File: src/rtl/bus_xfer_pkg.sv
// rtl/bus_xfer_pkg.sv - shared types and constants for the byte-bus transfer sequencer
//
// Contents:
//   DATA_W_DEF : default bus data width
//   state_t    : sequencer state (IDLE, DRIVE)
//   chan_t     : 1-bit source / destination index
package bus_xfer_pkg;

  localparam int DATA_W_DEF = 8;

  typedef enum logic {
    IDLE  = 1'b0,
    DRIVE = 1'b1
  } state_t;

  typedef logic chan_t;

endpackage

File: src/rtl/rr_arb2.sv
// rtl/rr_arb2.sv - combinational 2-way round-robin arbiter
//
// Ports:
//   req       in  [1:0] request lines, bit N = source N
//   rr        in  chan_t source favoured when both request
//   grant_vld out 1     at least one source is requesting
//   grant     out chan_t winning source (0 when grant_vld=0)
module rr_arb2
  import bus_xfer_pkg::*;
(
  input  logic [1:0] req,
  input  chan_t      rr,
  output logic       grant_vld,
  output chan_t      grant
);

  always_comb begin
    grant_vld = |req;
    grant     = 1'b0;
    case (req)
      2'b01:   grant = 1'b0;
      2'b10:   grant = 1'b1;
      2'b11:   grant = rr;
      default: grant = 1'b0;
    endcase
  end

endmodule

File: src/rtl/bus_xfer_ctrl.sv
// rtl/bus_xfer_ctrl.sv - 2-source / 2-destination byte-bus transfer sequencer
//
// Parameters:
//   DATA_W  : bus data width
//   TIMEOUT : DRIVE cycles without ready before the transfer is dropped (0 = never)
// Optional build macro:
//   BUS_XFER_CTRL_PARITY_EN : adds out0_par / out1_par (even parity of outN while valid)
// Ports:
//   clk, rst_n              : clock, asynchronous active-low reset
//   reqN, dstN, dataN       : source N request, destination select, byte
//   ackN                    : one-cycle pulse, source N byte captured
//   outN, outN_vld, outN_rdy: destination N data / valid / ready
//   busy                    : high while a transfer is being driven
//   err                     : one-cycle pulse, transfer dropped on timeout
module bus_xfer_ctrl
  import bus_xfer_pkg::*;
#(
  parameter int DATA_W  = DATA_W_DEF,
  parameter int TIMEOUT = 15
) (
  input  logic              clk,
  input  logic              rst_n,
  input  logic              req0,
  input  logic              dst0,
  input  logic [DATA_W-1:0] data0,
  output logic              ack0,
  input  logic              req1,
  input  logic              dst1,
  input  logic [DATA_W-1:0] data1,
  output logic              ack1,
  output logic [DATA_W-1:0] out0,
  output logic              out0_vld,
  input  logic              out0_rdy,
  output logic [DATA_W-1:0] out1,
  output logic              out1_vld,
  input  logic              out1_rdy,
  output logic              busy,
  output logic              err
`ifdef BUS_XFER_CTRL_PARITY_EN
  ,
  output logic              out0_par,
  output logic              out1_par
`endif
);

  // Timer only needs to reach TIMEOUT-1; keep at least one bit so TIMEOUT of 0/1 still elaborates.
  localparam int              TW   = (TIMEOUT > 1) ? $clog2(TIMEOUT) : 1;
  localparam logic [TW-1:0]   TLIM = TW'(TIMEOUT - 1);

  state_t            state, state_nxt;
  chan_t             rr, rr_nxt;
  chan_t             grant;
  logic              grant_vld;
  logic [DATA_W-1:0] hold_data, hold_data_nxt;
  chan_t             hold_dst, hold_dst_nxt;
  logic [TW-1:0]     timer, timer_nxt;

  logic              ack0_nxt, ack1_nxt, err_nxt, busy_nxt;
  logic              out0_vld_nxt, out1_vld_nxt;
  logic [DATA_W-1:0] out0_nxt, out1_nxt;

  logic              sel_vld, sel_rdy, done, tmo, timeout_hit;

  rr_arb2 u_arb (
    .req       ({req1, req0}),
    .rr        (rr),
    .grant_vld (grant_vld),
    .grant     (grant)
  );

  // Only the destination currently being driven is allowed to complete the handshake.
  assign sel_vld     = hold_dst ? out1_vld : out0_vld;
  assign sel_rdy     = hold_dst ? out1_rdy : out0_rdy;
  assign timeout_hit = (TIMEOUT != 0) && (timer == TLIM);
  assign done        = (state == DRIVE) && sel_vld && sel_rdy;
  // Ready on the last allowed cycle beats the timeout.
  assign tmo         = (state == DRIVE) && !sel_rdy && timeout_hit;

  // State register (plus registered datapath and outputs)
  always_ff @(posedge clk or negedge rst_n) begin
    if (!rst_n) begin
      state     <= IDLE;
      rr        <= 1'b0;
      hold_data <= '0;
      hold_dst  <= 1'b0;
      timer     <= '0;
      ack0      <= 1'b0;
      ack1      <= 1'b0;
      out0      <= '0;
      out1      <= '0;
      out0_vld  <= 1'b0;
      out1_vld  <= 1'b0;
      busy      <= 1'b0;
      err       <= 1'b0;
    end else begin
      state     <= state_nxt;
      rr        <= rr_nxt;
      hold_data <= hold_data_nxt;
      hold_dst  <= hold_dst_nxt;
      timer     <= timer_nxt;
      ack0      <= ack0_nxt;
      ack1      <= ack1_nxt;
      out0      <= out0_nxt;
      out1      <= out1_nxt;
      out0_vld  <= out0_vld_nxt;
      out1_vld  <= out1_vld_nxt;
      busy      <= busy_nxt;
      err       <= err_nxt;
    end
  end

  // Next-state logic
  always_comb begin
    state_nxt = state;
    case (state)
      IDLE:    if (grant_vld) state_nxt = DRIVE;
      DRIVE:   if (done || tmo) state_nxt = IDLE;
      default: state_nxt = IDLE;
    endcase
  end

  // Output / datapath next values
  always_comb begin
    rr_nxt        = rr;
    hold_data_nxt = hold_data;
    hold_dst_nxt  = hold_dst;
    timer_nxt     = timer;
    ack0_nxt      = 1'b0;
    ack1_nxt      = 1'b0;
    err_nxt       = 1'b0;
    out0_nxt      = out0;
    out1_nxt      = out1;
    out0_vld_nxt  = out0_vld;
    out1_vld_nxt  = out1_vld;
    busy_nxt      = (state_nxt == DRIVE);

    case (state)
      IDLE: begin
        if (grant_vld) begin
          hold_data_nxt = grant ? data1 : data0;
          hold_dst_nxt  = grant ? dst1 : dst0;
          ack0_nxt      = (grant == 1'b0);
          ack1_nxt      = (grant == 1'b1);
          rr_nxt        = ~grant;
          timer_nxt     = '0;
          // Drive the destination straight from the captured source so vld rises with ack.
          if (hold_dst_nxt) begin
            out1_nxt     = hold_data_nxt;
            out1_vld_nxt = 1'b1;
          end else begin
            out0_nxt     = hold_data_nxt;
            out0_vld_nxt = 1'b1;
          end
        end
      end
      DRIVE: begin
        if (done || tmo) begin
          out0_nxt     = '0;
          out1_nxt     = '0;
          out0_vld_nxt = 1'b0;
          out1_vld_nxt = 1'b0;
          err_nxt      = tmo;
        end else begin
          timer_nxt = timer + TW'(1);
        end
      end
      default: begin
        out0_nxt     = '0;
        out1_nxt     = '0;
        out0_vld_nxt = 1'b0;
        out1_vld_nxt = 1'b0;
      end
    endcase
  end

`ifdef BUS_XFER_CTRL_PARITY_EN
  // Parity is computed from the next data so it changes on the same edge as outN.
  always_ff @(posedge clk or negedge rst_n) begin
    if (!rst_n) begin
      out0_par <= 1'b0;
      out1_par <= 1'b0;
    end else begin
      out0_par <= out0_vld_nxt & (^out0_nxt);
      out1_par <= out1_vld_nxt & (^out1_nxt);
    end
  end
`endif

endmodule
File: config.mk
export PLATFORM = ihp-sg13g2
export DESIGN_NAME = bus_xfer_ctrl
export DESIGN_NICKNAME = d
export VERILOG_FILES = /design/src/rtl/bus_xfer_pkg.sv /design/src/rtl/rr_arb2.sv /design/src/rtl/bus_xfer_ctrl.sv
export SDC_FILE = /design/constraint.sdc
export NUM_CORES = 1
export LEC_CHECK = 0
export BUFFER_PORTS_ARGS = -buffer_cell sg13g2_buf_4
export CAP_MARGIN = 20
export CORE_ASPECT_RATIO = 0.75
export CORE_MARGIN = 25
export CORE_UTILIZATION = 23
export DETAILED_ROUTE_END_ITERATION = 6
export GPL_ROUTABILITY_DRIVEN = 0
export PLACE_DENSITY = 0.52
export SLEW_MARGIN = 20
export SYNTH_ARGS = -nofsm -noshare
export SYNTH_HDL_FRONTEND = slang
export SYNTH_SLANG_ARGS = --single-unit
File: constraint.sdc
create_clock -name clk -period 2.08 [get_ports clk]
set_input_delay 0.312 -clock clk [delete_from_list [all_inputs] [get_ports clk]]
set_output_delay 0.312 -clock clk [all_outputs]
set_load 0.005 [all_outputs]
### Word level (Yosys, flattened, before mapping)

Cells that the tools add are included.

| word-level totals | value |
|---|---|
| logic and storage cells | 64 |
| input port bits | 24 |
| bits in registers | 28 |
| output and inout port bits | 22 |

| operators by class | value |
|---|---|
| reductions and logical operators | 11 |
| eq/ne operators | 8 |
| add/subtract/negate cells | 1 |
| mux-type cells | 31 |
| bitwise gates (word level) | 2 |

Operators with widths:

| cell | count |
|---|---|
| $mux W8 | 6 |
| $pmux W8 S2 | 2 |
| $mux W1 | 16 |
| $mux W4 | 2 |
| $ne A2 B2 Y1 const B | 4 |
| $pmux W1 S2 | 4 |
| $pmux W4 S2 | 1 |
| $reduce_and A3 Y1 | 2 |
| $add A4 B1 Y4 const B | 1 |
| $eq A2 B2 Y1 const B | 2 |
| $eq A4 B4 Y1 const B | 1 |
| $logic_and A1 B1 Y1 | 4 |
| $reduce_and A2 Y1 | 2 |
| $ne A2 B1 Y1 const B | 1 |
| $not A1 Y1 | 2 |
| $reduce_or A2 Y1 | 1 |
| $logic_not A1 Y1 | 1 |
| $logic_or A1 B1 Y1 | 1 |

### Depth between registers and ports, before layout

Gate-level depths: netlist of run 1.

| logic depth | value |
|---|---|
| depth in word-level cells | 7 |
| depth in mapped cells | 8 |
| gate-level depth less buffers | 5 |

### Cells and area by module

Synthesis of run 1 repeated with hierarchy kept, for this count alone.

| second synthesis, totals | value |
|---|---|
| cells, all modules | 124 |
| area total of the unflattened synthesis | 2,442.2 sq um |

Modules (own cells, without submodules):

| module | instances | cells each | area an instance (sq um) | sequential area each (sq um) |
|---|---|---|---|---|
| bus_xfer_ctrl | 1 | 121 | 2,415.0 | 1,371.7 |
| rr_arb2 | 1 | 3 | 27.2 | 0.0 |

### Least setup slack after synthesis of run 1

Ideal clock, no wire load.

| timing path | value |
|---|---|
| path kind | input -> register |
| start | input port out0_rdy |
| end | register timer[0] |
| required time | 1.958 ns |
| buffers on the path | 2 |
| data arrival time | 0.911 ns |
| library setup time | 0.122 ns |
| slack | 1.047 ns |
| cell stages on the path | 7 |
| cells stage by stage | mux2_1 nor4_2 or2_1 buf_8 buf_16 or2_1 o21ai_1 |

| between the ends | value |
|---|---|
| longest elaborated chain between the ends | 7 |
| elaborated cells on any way between the ends | 8 |
| classes of those cells | eq/ne (1); mux (1); reduce/logical (6) |

Ends and longest elaborated chain:

| what | RTL line | source |
|---|---|---|
| start, declared | bus_xfer_ctrl.sv:33 | `input logic out0_rdy,` |
| $mux W1 (*) | bus_xfer_ctrl.sv:73 | `assign sel_rdy = hold_dst ? out1_rdy : out0_rdy;` |
| $logic_not A1 Y1 | bus_xfer_ctrl.sv:77 | `assign tmo = (state == DRIVE) && !sel_rdy && timeout_hit;` |
| $logic_and A1 B1 Y1 (2 in series) | bus_xfer_ctrl.sv:77 |  |
| $logic_or A1 B1 Y1 (*) | bus_xfer_ctrl.sv:157 | `if (done \|\| tmo) begin` |
| $ne A2 B2 Y1 (no line) (*) | -- |  |
| $reduce_and A2 Y1 (no line) (*) | -- |  |
| end signal, assigned | bus_xfer_ctrl.sv:100 | `timer <= timer_nxt;` |
| end, declared | bus_xfer_ctrl.sv:56 | `logic [TW-1:0] timer, timer_nxt;` |

Mark *: on every way between the ends. The rest lies on a longest branch, timed or not.
A chain may end at the register's enable or synchronous reset.

==> summary.md, run 1 <==
| Metric | Value |
|---|---|
| Status | finished clean |
| Routed wl Metal3 | 3420 µm |
| # DRC | 0 |
| Pins over their fanout limit | 0 |
| Complex-gate fraction of the synthesized area | 16.3% |
| Hold slack | 0.286 ns |
| Clock tree from TritonCTS | done |
| Cts hold-fix bufs | 0 |
| H-tree level count | 2 |
| Std-Cell Rows | 24 |
| Power per standard cell area | 589 nW/µm² |
| Share of layout cells above drive strength 1 | 23.7% |
| Largest stage delay, worst path | 0.18 ns |
| Avg Inst Size Synth | 16.7 µm² |
| N_taps | 0 |
| Vias in the first global route | 1380 |
| Multi-input logic area | 1160 µm² |
| Final HPWL DP | 5180 µm |
| Metal4 wire len | 44 µm |
| Antenna-violating nets left | 0 |
| I/O pin cnt | 46 |
| Gr ovfl total | 0 |
| Most common cell in the netlist | o21ai_1 |
| Number of distinct library cells after synthesis | 23 |
| Post-synth top area share | 50.4% |
| Post-route worst setup slack | 0.744 ns |
| Setup TNS | 0 ns |
| Sequential fraction of the synthesis area | 50.4% |
| Crit path top cell by count | buf_1 |
| CP required | 1.77 ns |
| Final setup violation count | 0 |
| Mapped Area | 2720 µm² |
| Fin. max-slew vios | 0 |
| Crit path capture type | primary output |
| Worst path bufs/invs | 4 |
| Yosys Warn Count | 1 |
| Post-synth top cells | o21ai_1, dfrbpq_1, nand2_1 |
| Critical-path cell list | buf_1 -> buf_1 -> buf_1 -> buf_4 |
| Startpoint types | flip-flop |
| N_diodes | 0 |
| RSZ-0062 raised after global routing | no |
| LEAKAGE | 511 nW |
| Slew @ Worst Pin | 0.259 ns |
| Setup WS pre-CTS | 0.716 ns |
| PostCTS Resize Cnt | 0 |
| Final hold violations | 0 |
| Die area | 25300 µm² |
| Largest family of logic cells by synthesized area | simple AND/OR/NAND/NOR gates |
| Register clock-pin slew on the reported worst setup and hold paths | 0.05 ns |
| Storage element area | 1370 µm² |
| Rel. slew slack | 89.7% |
| Critical Path AT | 1.02 ns |
| Clk sink count | 28 |
| F_max | 749 MHz |
| CP top delay family | buffers and inverters |
| Chip Height | 144 µm |
| Post-synthesis simple-gate area fraction | 20.3% |
| Largest net degree at the start of global routing | 9 |
| Util after Layout | 30.0% |
| Synth top area cells | dfrbpq_1, o21ai_1, mux2_1, nand2_1, nor2b_1 |
| Global Route Usage Sum | 3.31% |
| Synth Register Bits | 28 |
| Clk_skew | 0.00163 ns |
| Final period utilization | 64.2% |
| Dominant synthesized flop cell | dfrbpq_1 |
| Port buffer count | 45 |
| Post-CTS Setup Bufs | 0 |
| Via density | 5.85 |
| Mapped Cells | 163 |
| Die W | 176 µm |
| Starting Density | 24.0% |
| Type of the worst min-delay path | primary input to flip-flop |
| Worst-Skew Late Latency | 0.19 ns |
| Final nets | 245 |
| Via count | 1281 |
| Routed length on Metal2 | 2740 µm |
| Kind of critical path | flip-flop to primary output |
| Max cap viols | 0 |
| Post-synthesis mux area share | 6.00% |
| Bufs on Longest Clock Path | 2 |
| Tot Pwr | 0.00200 W |
| TritonRoute pass-1 iters | 4 |
| Crit-path max FO | 8 |
| DR WL/cell | 28.3 µm |
| Initial antenna violation count | 0 |
| Root Driver | buf_4 |
| Post-synth top area cell | dfrbpq_1 |
| CP max stage cell | dfrbpq_1 |
| Total CTS buffers | 5 |
| Mapped Nets | 187 |
| Syn-to-layout area delta | 25.0% |
| XOR/XNOR Fraction of Synth Area | 0% |
| WL final | 6200 µm |
| Fill count | 778 |
| First-pass GRT wire length | 9190 µm |
| Worst vdd ir | 6.83 mV |
| Core footprint | 11300 µm² |
| Post-layout min period | 1.34 ns |
| Number of DRC markers in iteration 0 | 53 |
==> area by class of cell <==
class / count / share of cell area (%)
multi-input cells: 119 / 34.0
inverters: 7 / 1.12
clock buffers: 5 / 2.13
repair buffers: 60 / 22.4
flip-flops and latches: 28 / 40.3
==> cell usage in the layout (no fill, tap or decap), drive strengths merged, types with 4 or more instances in the layout <==
cell / n
a21oi: 4
buf: 65
dfrbpq: 28
inv: 7
mux2: 9
nand2: 22
nand3: 4
nor2b: 16
o21ai: 42
==> power by group <==
group | switching (W) | internal, W
sequential | 0.000116 | 0.00104
combinational | 0.000312 | 0.000343
clock | 0.000107 | 0.0000890
==> metrics by stage <==
stage	cell area (µm²)	cells
2_1_floorplan	2720	163
3_3_place_gp	3330	214
3_5_place_dp	3330	214
4_1_cts	3400	219
5_1_grt	3400	219
6_report	3400	219
==> flip-flops by register name, summed over array words and instances, names as in the netlist <==
name	cells
out1	8
hold_dst	1
rr	1
out1_vld	1
state	1
timer	4
out0_vld	1
out0	8
ack0	1
ack1	1
err	1
==> logic make-up after synthesis <==
kind of cell | Yosys count
flops | 28
simple gates | 62
buf+inv | 16
compound gates | 48
mux | 9
==> metal layers <==
layer / track usage (%) / part of all wire, % / up-vias
Metal3: 6.57 / 55 / 12
Metal5: 0 / 0 / -
Metal2: 6.64 / 44 / 582
Metal1: - / - / 687
Metal4: 0 / 0.71 / 0
==> final timing paths <==
check	from	endpoint	slack, ns	cells past startpoint
setup / recovery	state$_DFF_PN0_	busy	0.74	4
max in group asynchronous	rst_n	err$_DFF_PN0_	1.30	3
hold reg to reg	out0[7]$_DFFE_PN0P_	out0[7]$_DFFE_PN0P_	0.32	2
setup reg to reg	state$_DFF_PN0_	timer[3]$_DFFE_PN0P_	0.82	7
hold / removal	req0	ack0$_DFF_PN0_	0.29	2
min in group asynchronous	rst_n	out0[6]$_DFFE_PN0P_	0.30	1
No activity file was read; power rests on OpenSTA's default activity.
==> inputs of run 2 (changes only) <==
PLACE_DENSITY = 0.53   (was 0.52)
clock period = 1.2 ns   (was 2.08 ns; I/O delays follow)
==> run 2 against run 1 <==
Effect of this change:
- via count grew 0.47%
- global-route usage barely moved
- clock skew about the same
- flip-flop and latch count stayed put
- power is 80% higher
==> summary.md, run 2 (synthesis results as in run 1) <==
| Metric | Value |
|---|---|
| Std-Cell Rows | 24 |
| Via density | 5.72 |
| Port buffer count | 45 |
| Clock tree from TritonCTS | done |
| N_taps | 0 |
| Gr ovfl total | 0 |
| Die area | 25300 µm² |
| Register clock-pin slew on the reported worst setup and hold paths | 0.05 ns |
| CP max stage cell | dfrbpq_1 |
| Bufs on Longest Clock Path | 2 |
| TritonRoute pass-1 iters | 4 |
| Syn-to-layout area delta | 29.5% |
| Slew @ Worst Pin | 0.237 ns |
| Post-CTS Setup Bufs | 0 |
| Initial antenna violation count | 0 |
| Rel. slew slack | 90.6% |
| Crit-path max FO | 4 |
| Util after Layout | 31.1% |
| I/O pin cnt | 46 |
| Number of DRC markers in iteration 0 | 51 |
| Sequential share of power | 55.2% |
| Final nets | 251 |
| Clk_skew | 0.00126 ns |
| Largest stage delay, worst path | 0.23 ns |
| Comb pwr share | 35.0% |
| F_max | 866 MHz |
| Starting Density | 24.0% |
| Final period utilization | 96.3% |
| Status | finished clean |
| LEAKAGE | 506 nW |
| Fin. max-slew vios | 0 |
| RSZ-0062 raised after global routing | no |
| Die W | 176 µm |
| Share of layout cells above drive strength 1 | 26.7% |
| Global Route Usage Sum | 3.36% |
| Critical-path cell list | mux2_1 -> nor4_2 -> or2_1 -> buf_1 -> nor2_2 -> o21ai_1 |
| Worst-Skew Late Latency | 0.20 ns |
| Sw Pwr | 0.000976 W |
| R2R Path Start | hold_dst$_DFFE_PN0P_ |
| Total CTS buffers | 5 |
| Biggest regs | out0 x8, out1 x8, timer x4 |
| Final setup violation count | 0 |
| Worst vdd ir | 11.5 mV |
| Switch share | 27.0% |
| # DRC | 0 |
| First-pass GRT wire length | 9570 µm |
| Pint | 0.00264 W |
| Most common cell after layout, fill and taps aside | buf_4 |
| WL final | 6310 µm |
| Chip Height | 144 µm |
| Kind of critical path | flip-flop to flip-flop |
| Crit path capture type | flip-flop |
| Pins over their fanout limit | 0 |
| Setup TNS | 0 ns |
| Commonest cells after routing, fill and taps aside | buf_4, o21ai_1, dfrbpq_1 |
| Final HPWL DP | 5220 µm |
| Max cap viols | 0 |
| Critical Path AT | 1.22 ns |
| Clk sink count | 28 |
| Root Driver | buf_4 |
| Type of the worst min-delay path | primary input to flip-flop |
| DR WL/cell | 28.0 µm |
| Core footprint | 11300 µm² |
| Antenna-violating nets left | 0 |
| Startpoint types | flip-flop |
| Tot Pwr | 0.00362 W |
| Clk pwr share | 9.8% |
| Largest net degree at the start of global routing | 9 |
| Setup crit start | hold_dst$_DFFE_PN0P_ |
| Via count | 1287 |
| Min-delay src | req0 |
| H-tree level count | 2 |
| CP required | 1.27 ns |
| Final hold violations | 0 |
| Cts hold-fix bufs | 0 |
| Power per standard cell area | 1030 nW/µm² |
| N_diodes | 0 |
| Post-layout min period | 1.16 ns |
| Vias in the first global route | 1354 |
-- run 2: cell count changes in the layout (fill, tap and decap cells not counted) --
| cell | before | now |
|---|---|---|
| buf_2 | 0 | 3 |
| buf_4 | 50 | 51 |
| buf_8 | 0 | 4 |
| buf_1 | 15 | 13 |
-- run 2: critical path, delay by kind of cell, from the launching register on --
kind | cells | cell delay [ns]
flops | 1 | 0.23
mux | 1 | 0.19
simple gates | 3 | 0.40
buf+inv | 1 | 0.10
compound gates | 1 | 0.10
-- run 2: worst paths after layout --
path                       slack, ns                    to  cells after the start
setup reg to reg                0.04  timer[0]$_DFFE_PN0P_                      6
max in group asynchronous       0.71        rr$_DFFE_PN0P_                      2
setup / recovery                0.04  timer[0]$_DFFE_PN0P_                      6
hold / removal                  0.15        ack0$_DFF_PN0_                      2
min in group asynchronous       0.18   out0[0]$_DFFE_PN0P_                      1
hold reg to reg                 0.32        rr$_DFFE_PN0P_                      2
-- run 2: power by group through the flow --
| stage | clock, W | combinational, W | sequential [W] |
|---|---|---|---|
| 6_report | 0.000355 | 0.00126 | 0.00200 |
| 5_1_grt | 0.000404 | 0.00142 | 0.00204 |
| 4_1_cts | 0.000362 | 0.00130 | 0.00200 |
| 3_5_place_dp | 0 | 0.00129 | 0.00201 |
| 3_3_place_gp | 0 | 0.00128 | 0.00202 |
| 2_1_floorplan | 0 | 0.000726 | 0.00197 |
-- run 2: final cells by class --
type                       instances  area (µm²)
sequential                        28        1370
timing repair buffer              66         884
inverter                           7        38.1
multi-input combinational        119        1160
clock buffer                       5        72.6
fill                             776        7800
-- run 2: metal layers --
metal	track usage (%)	vias to the layer above	wire [µm]	part of all wire, %
Metal1	-	700	-	-
Metal2	7.42	579	3110	49
Metal3	6.13	8	3170	50
Metal4	0	0	20	0.32
Metal5	0	-	0	0
-- run 2: timing repair --
action / CTS / global route
endpoints found under the setup margin: 0 / 1
resized for setup: 0 / 1
hold endpoints to repair: 0 / 0
-- run 2: stage by stage --
stage               std cells  hold slack, ns  setup WS, ns  instance area, µm²
finish                    225           0.155        0.0449                3520
global route              225           0.143       0.00259                3520
CTS                       225           0.150        0.0297                3520
detailed placement        220           0.295        0.0871                3450
global placement          220           0.292         0.145                3450
floorplan                 163           0.276         0.228                2720
==> inputs of run 3 (changes only) <==
--- a/config.mk
+++ b/config.mk
@@ -15,2 +15,3 @@
 export PLACE_DENSITY = 0.53
+export SETUP_SLACK_MARGIN = 0.3
 export SLEW_MARGIN = 20
--- a/constraint.sdc
+++ b/constraint.sdc
@@ -3,2 +3,2 @@
 set_output_delay 0.18 -clock clk [all_outputs]
-set_load 0.005 [all_outputs]
+set_load 0.1 [all_outputs]
==> run 3 against run 2 <==
Effect of this change:
- setup slack gained 0.17 ns
- core utilization grew 1.8 points
- hold slack gained 0.0044 ns
- global-route usage is essentially flat
- maximum frequency grew 17%
- flip-flop and latch count is the same
- non-clock buffer count grew 7
- clock power grew 11%
- die area is the same
- sequential share of layout area shrank 1.8 points
- via count grew 0.23%
- critical path type unchanged
- critical endpoint unchanged
- highest routed layer unchanged
==> summary.md, run 3 (synthesis results as in run 1) <==
| Metric | Value |
|---|---|
| Type of the worst min-delay path | primary input to flip-flop |
| Share of layout cells above drive strength 1 | 33.2% |
| Most common cell after layout, fill and taps aside | buf_4 |
| LEAKAGE | 502 nW |
| Die W | 176 µm |
| Final period utilization | 82.5% |
| Rel. slew slack | 91.5% |
| F_max | 1010 MHz |
| Pins over their fanout limit | 0 |
| Chip Height | 144 µm |
| Routed wl Metal3 | 3260 µm |
| Global Route Usage Sum | 3.32% |
| WL final | 6330 µm |
| CP max stage cell | dfrbpq_2 |
| Commonest cells after routing, fill and taps aside | buf_4, o21ai_1, nand2_1, dfrbpq_1, buf_1 |
| Via count | 1290 |
| Kind of critical path | flip-flop to flip-flop |
| Largest stage delay, worst path | 0.21 ns |
| N_diodes | 0 |
| Initial antenna violation count | 0 |
| Crit path capture type | flip-flop |
| Antenna-violating nets left | 0 |
| TritonRoute pass-1 iters | 4 |
| CP required | 1.29 ns |
| Max cap viols | 0 |
| Clk_skew | 0.00712 ns |
| Util after Layout | 32.9% |
| Total CTS buffers | 5 |
| Cts hold-fix bufs | 0 |
| Post-layout min period | 0.990 ns |
| Gr ovfl total | 0 |
| First-pass GRT wire length | 9380 µm |
| Startpoint types | flip-flop |
| Largest net degree at the start of global routing | 9 |
| Routed length on Metal2 | 3070 µm |
| Syn-to-layout area delta | 36.9% |
| DR WL/cell | 26.9 µm |
| Critical Path AT | 1.08 ns |
| Crit-path max FO | 5 |
| Die area | 25300 µm² |
| Final nets | 258 |
| Starting Density | 24.0% |
| Clk sink count | 28 |
| Core footprint | 11300 µm² |
| Vias in the first global route | 1391 |
| # DRC | 0 |
| H-tree level count | 2 |
| Status | finished clean |
| Register clock-pin slew on the reported worst setup and hold paths | 0.06 ns |
| Root Driver | buf_4 |
| Critical-path cell list | mux2_1 -> nor4_2 -> or2_2 -> buf_8 -> or2_1 -> o21ai_1 |
| Hold slack | 0.159 ns |
| DR top layer | Metal4 |
| Worst vdd ir | 18.2 mV |
| Fill count | 753 |
| Worst-Skew Late Latency | 0.20 ns |
| Post-route worst setup slack | 0.210 ns |
| Setup WS pre-CTS | 0.0179 ns |
| Clock tree from TritonCTS | done |
| Biggest regs | out0 x8, out1 x8, timer x4 |
| Std-Cell Rows | 24 |
| I/O pin cnt | 46 |
| Fin. max-slew vios | 0 |
| Power per standard cell area | 1290 nW/µm² |
| Bufs on Longest Clock Path | 2 |
| Final HPWL DP | 5190 µm |
| N_taps | 0 |
| Number of DRC markers in iteration 0 | 29 |
| RSZ-0062 raised after global routing | yes |
| Via density | 5.49 |
| Metal4 wire len | 2 µm |
| Port buffer count | 45 |
| Final hold violations | 0 |
| Final setup violation count | 0 |
| Setup TNS | 0 ns |
| Slew @ Worst Pin | 0.212 ns |
## run 3: cell count changes in the layout (fill, tap and decap cells not counted), sizes merged
cell,previous run,this run
buf,71,81
## run 3: layout make-up
| type | instances | area [µm²] | share of cell area, % |
|---|---|---|---|
| clock buffers | 8 | 94.3 | 2.53 |
| inverters | 7 | 38.1 | 1.02 |
| multi-input cells | 119 | 1180 | 31.6 |
| flip-flops and latches | 28 | 1380 | 37.1 |
| repair buffers | 73 | 1030 | 27.8 |
## run 3: metal layers
metal | vias to the layer above | GRT usage, %
Metal1 | 716 | -
Metal2 | 572 | 6.92
Metal3 | 2 | 6.39
Metal4 | 0 | 0
Metal5 | - | 0
## run 3: worst paths after layout
kind,startpoint,endpoint,slack (ns),cells past startpoint
max,hold_dst$_DFFE_PN0P_,timer[0]$_DFFE_PN0P_,0.21,6
min,req0,ack0$_DFF_PN0_,0.16,2
max reg2reg,hold_dst$_DFFE_PN0P_,timer[0]$_DFFE_PN0P_,0.21,6
min reg2reg,rr$_DFFE_PN0P_,rr$_DFFE_PN0P_,0.31,2
max in group asynchronous,rst_n,out1[3]$_DFFE_PN0P_,0.74,2
min in group asynchronous,rst_n,out0[0]$_DFFE_PN0P_,0.18,1
## run 3: power by group
group,switching (W),internal (W)
combinational,0.00153,0.000872
sequential,0.000208,0.00181
clock,0.000210,0.000183
total,0.00195,0.00287
## run 3: timing repair
| action | CTS | global route |
|---|---|---|
| endpoints found under the setup margin | 24 | 24 |
| pin swaps | 10 | 8 |
| cloned | 0 | 0 |
| gates resized for setup | 16 | 12 |
| setup buffers | 9 | 2 |
## run 3: worst max-delay path, delay by kind of cell (launching register included)
kind	cells	cell delay (ns)
AND/OR/NAND/NOR	3	0.36
flip-flops	1	0.21
multiplexers	1	0.17
buffers and inverters	1	0.10
AO/OA/AOI/OAI	1	0.04
## run 3: through the flow
stage,instance area (µm²),instances,total power (W)
2_1_floorplan,2730,163,0.00365
3_3_place_gp,3390,216,0.00418
3_5_place_dp,3390,216,0.00419
4_1_cts,3620,233,0.00471
5_1_grt,3720,235,0.00505
6_report,3720,235,0.00481
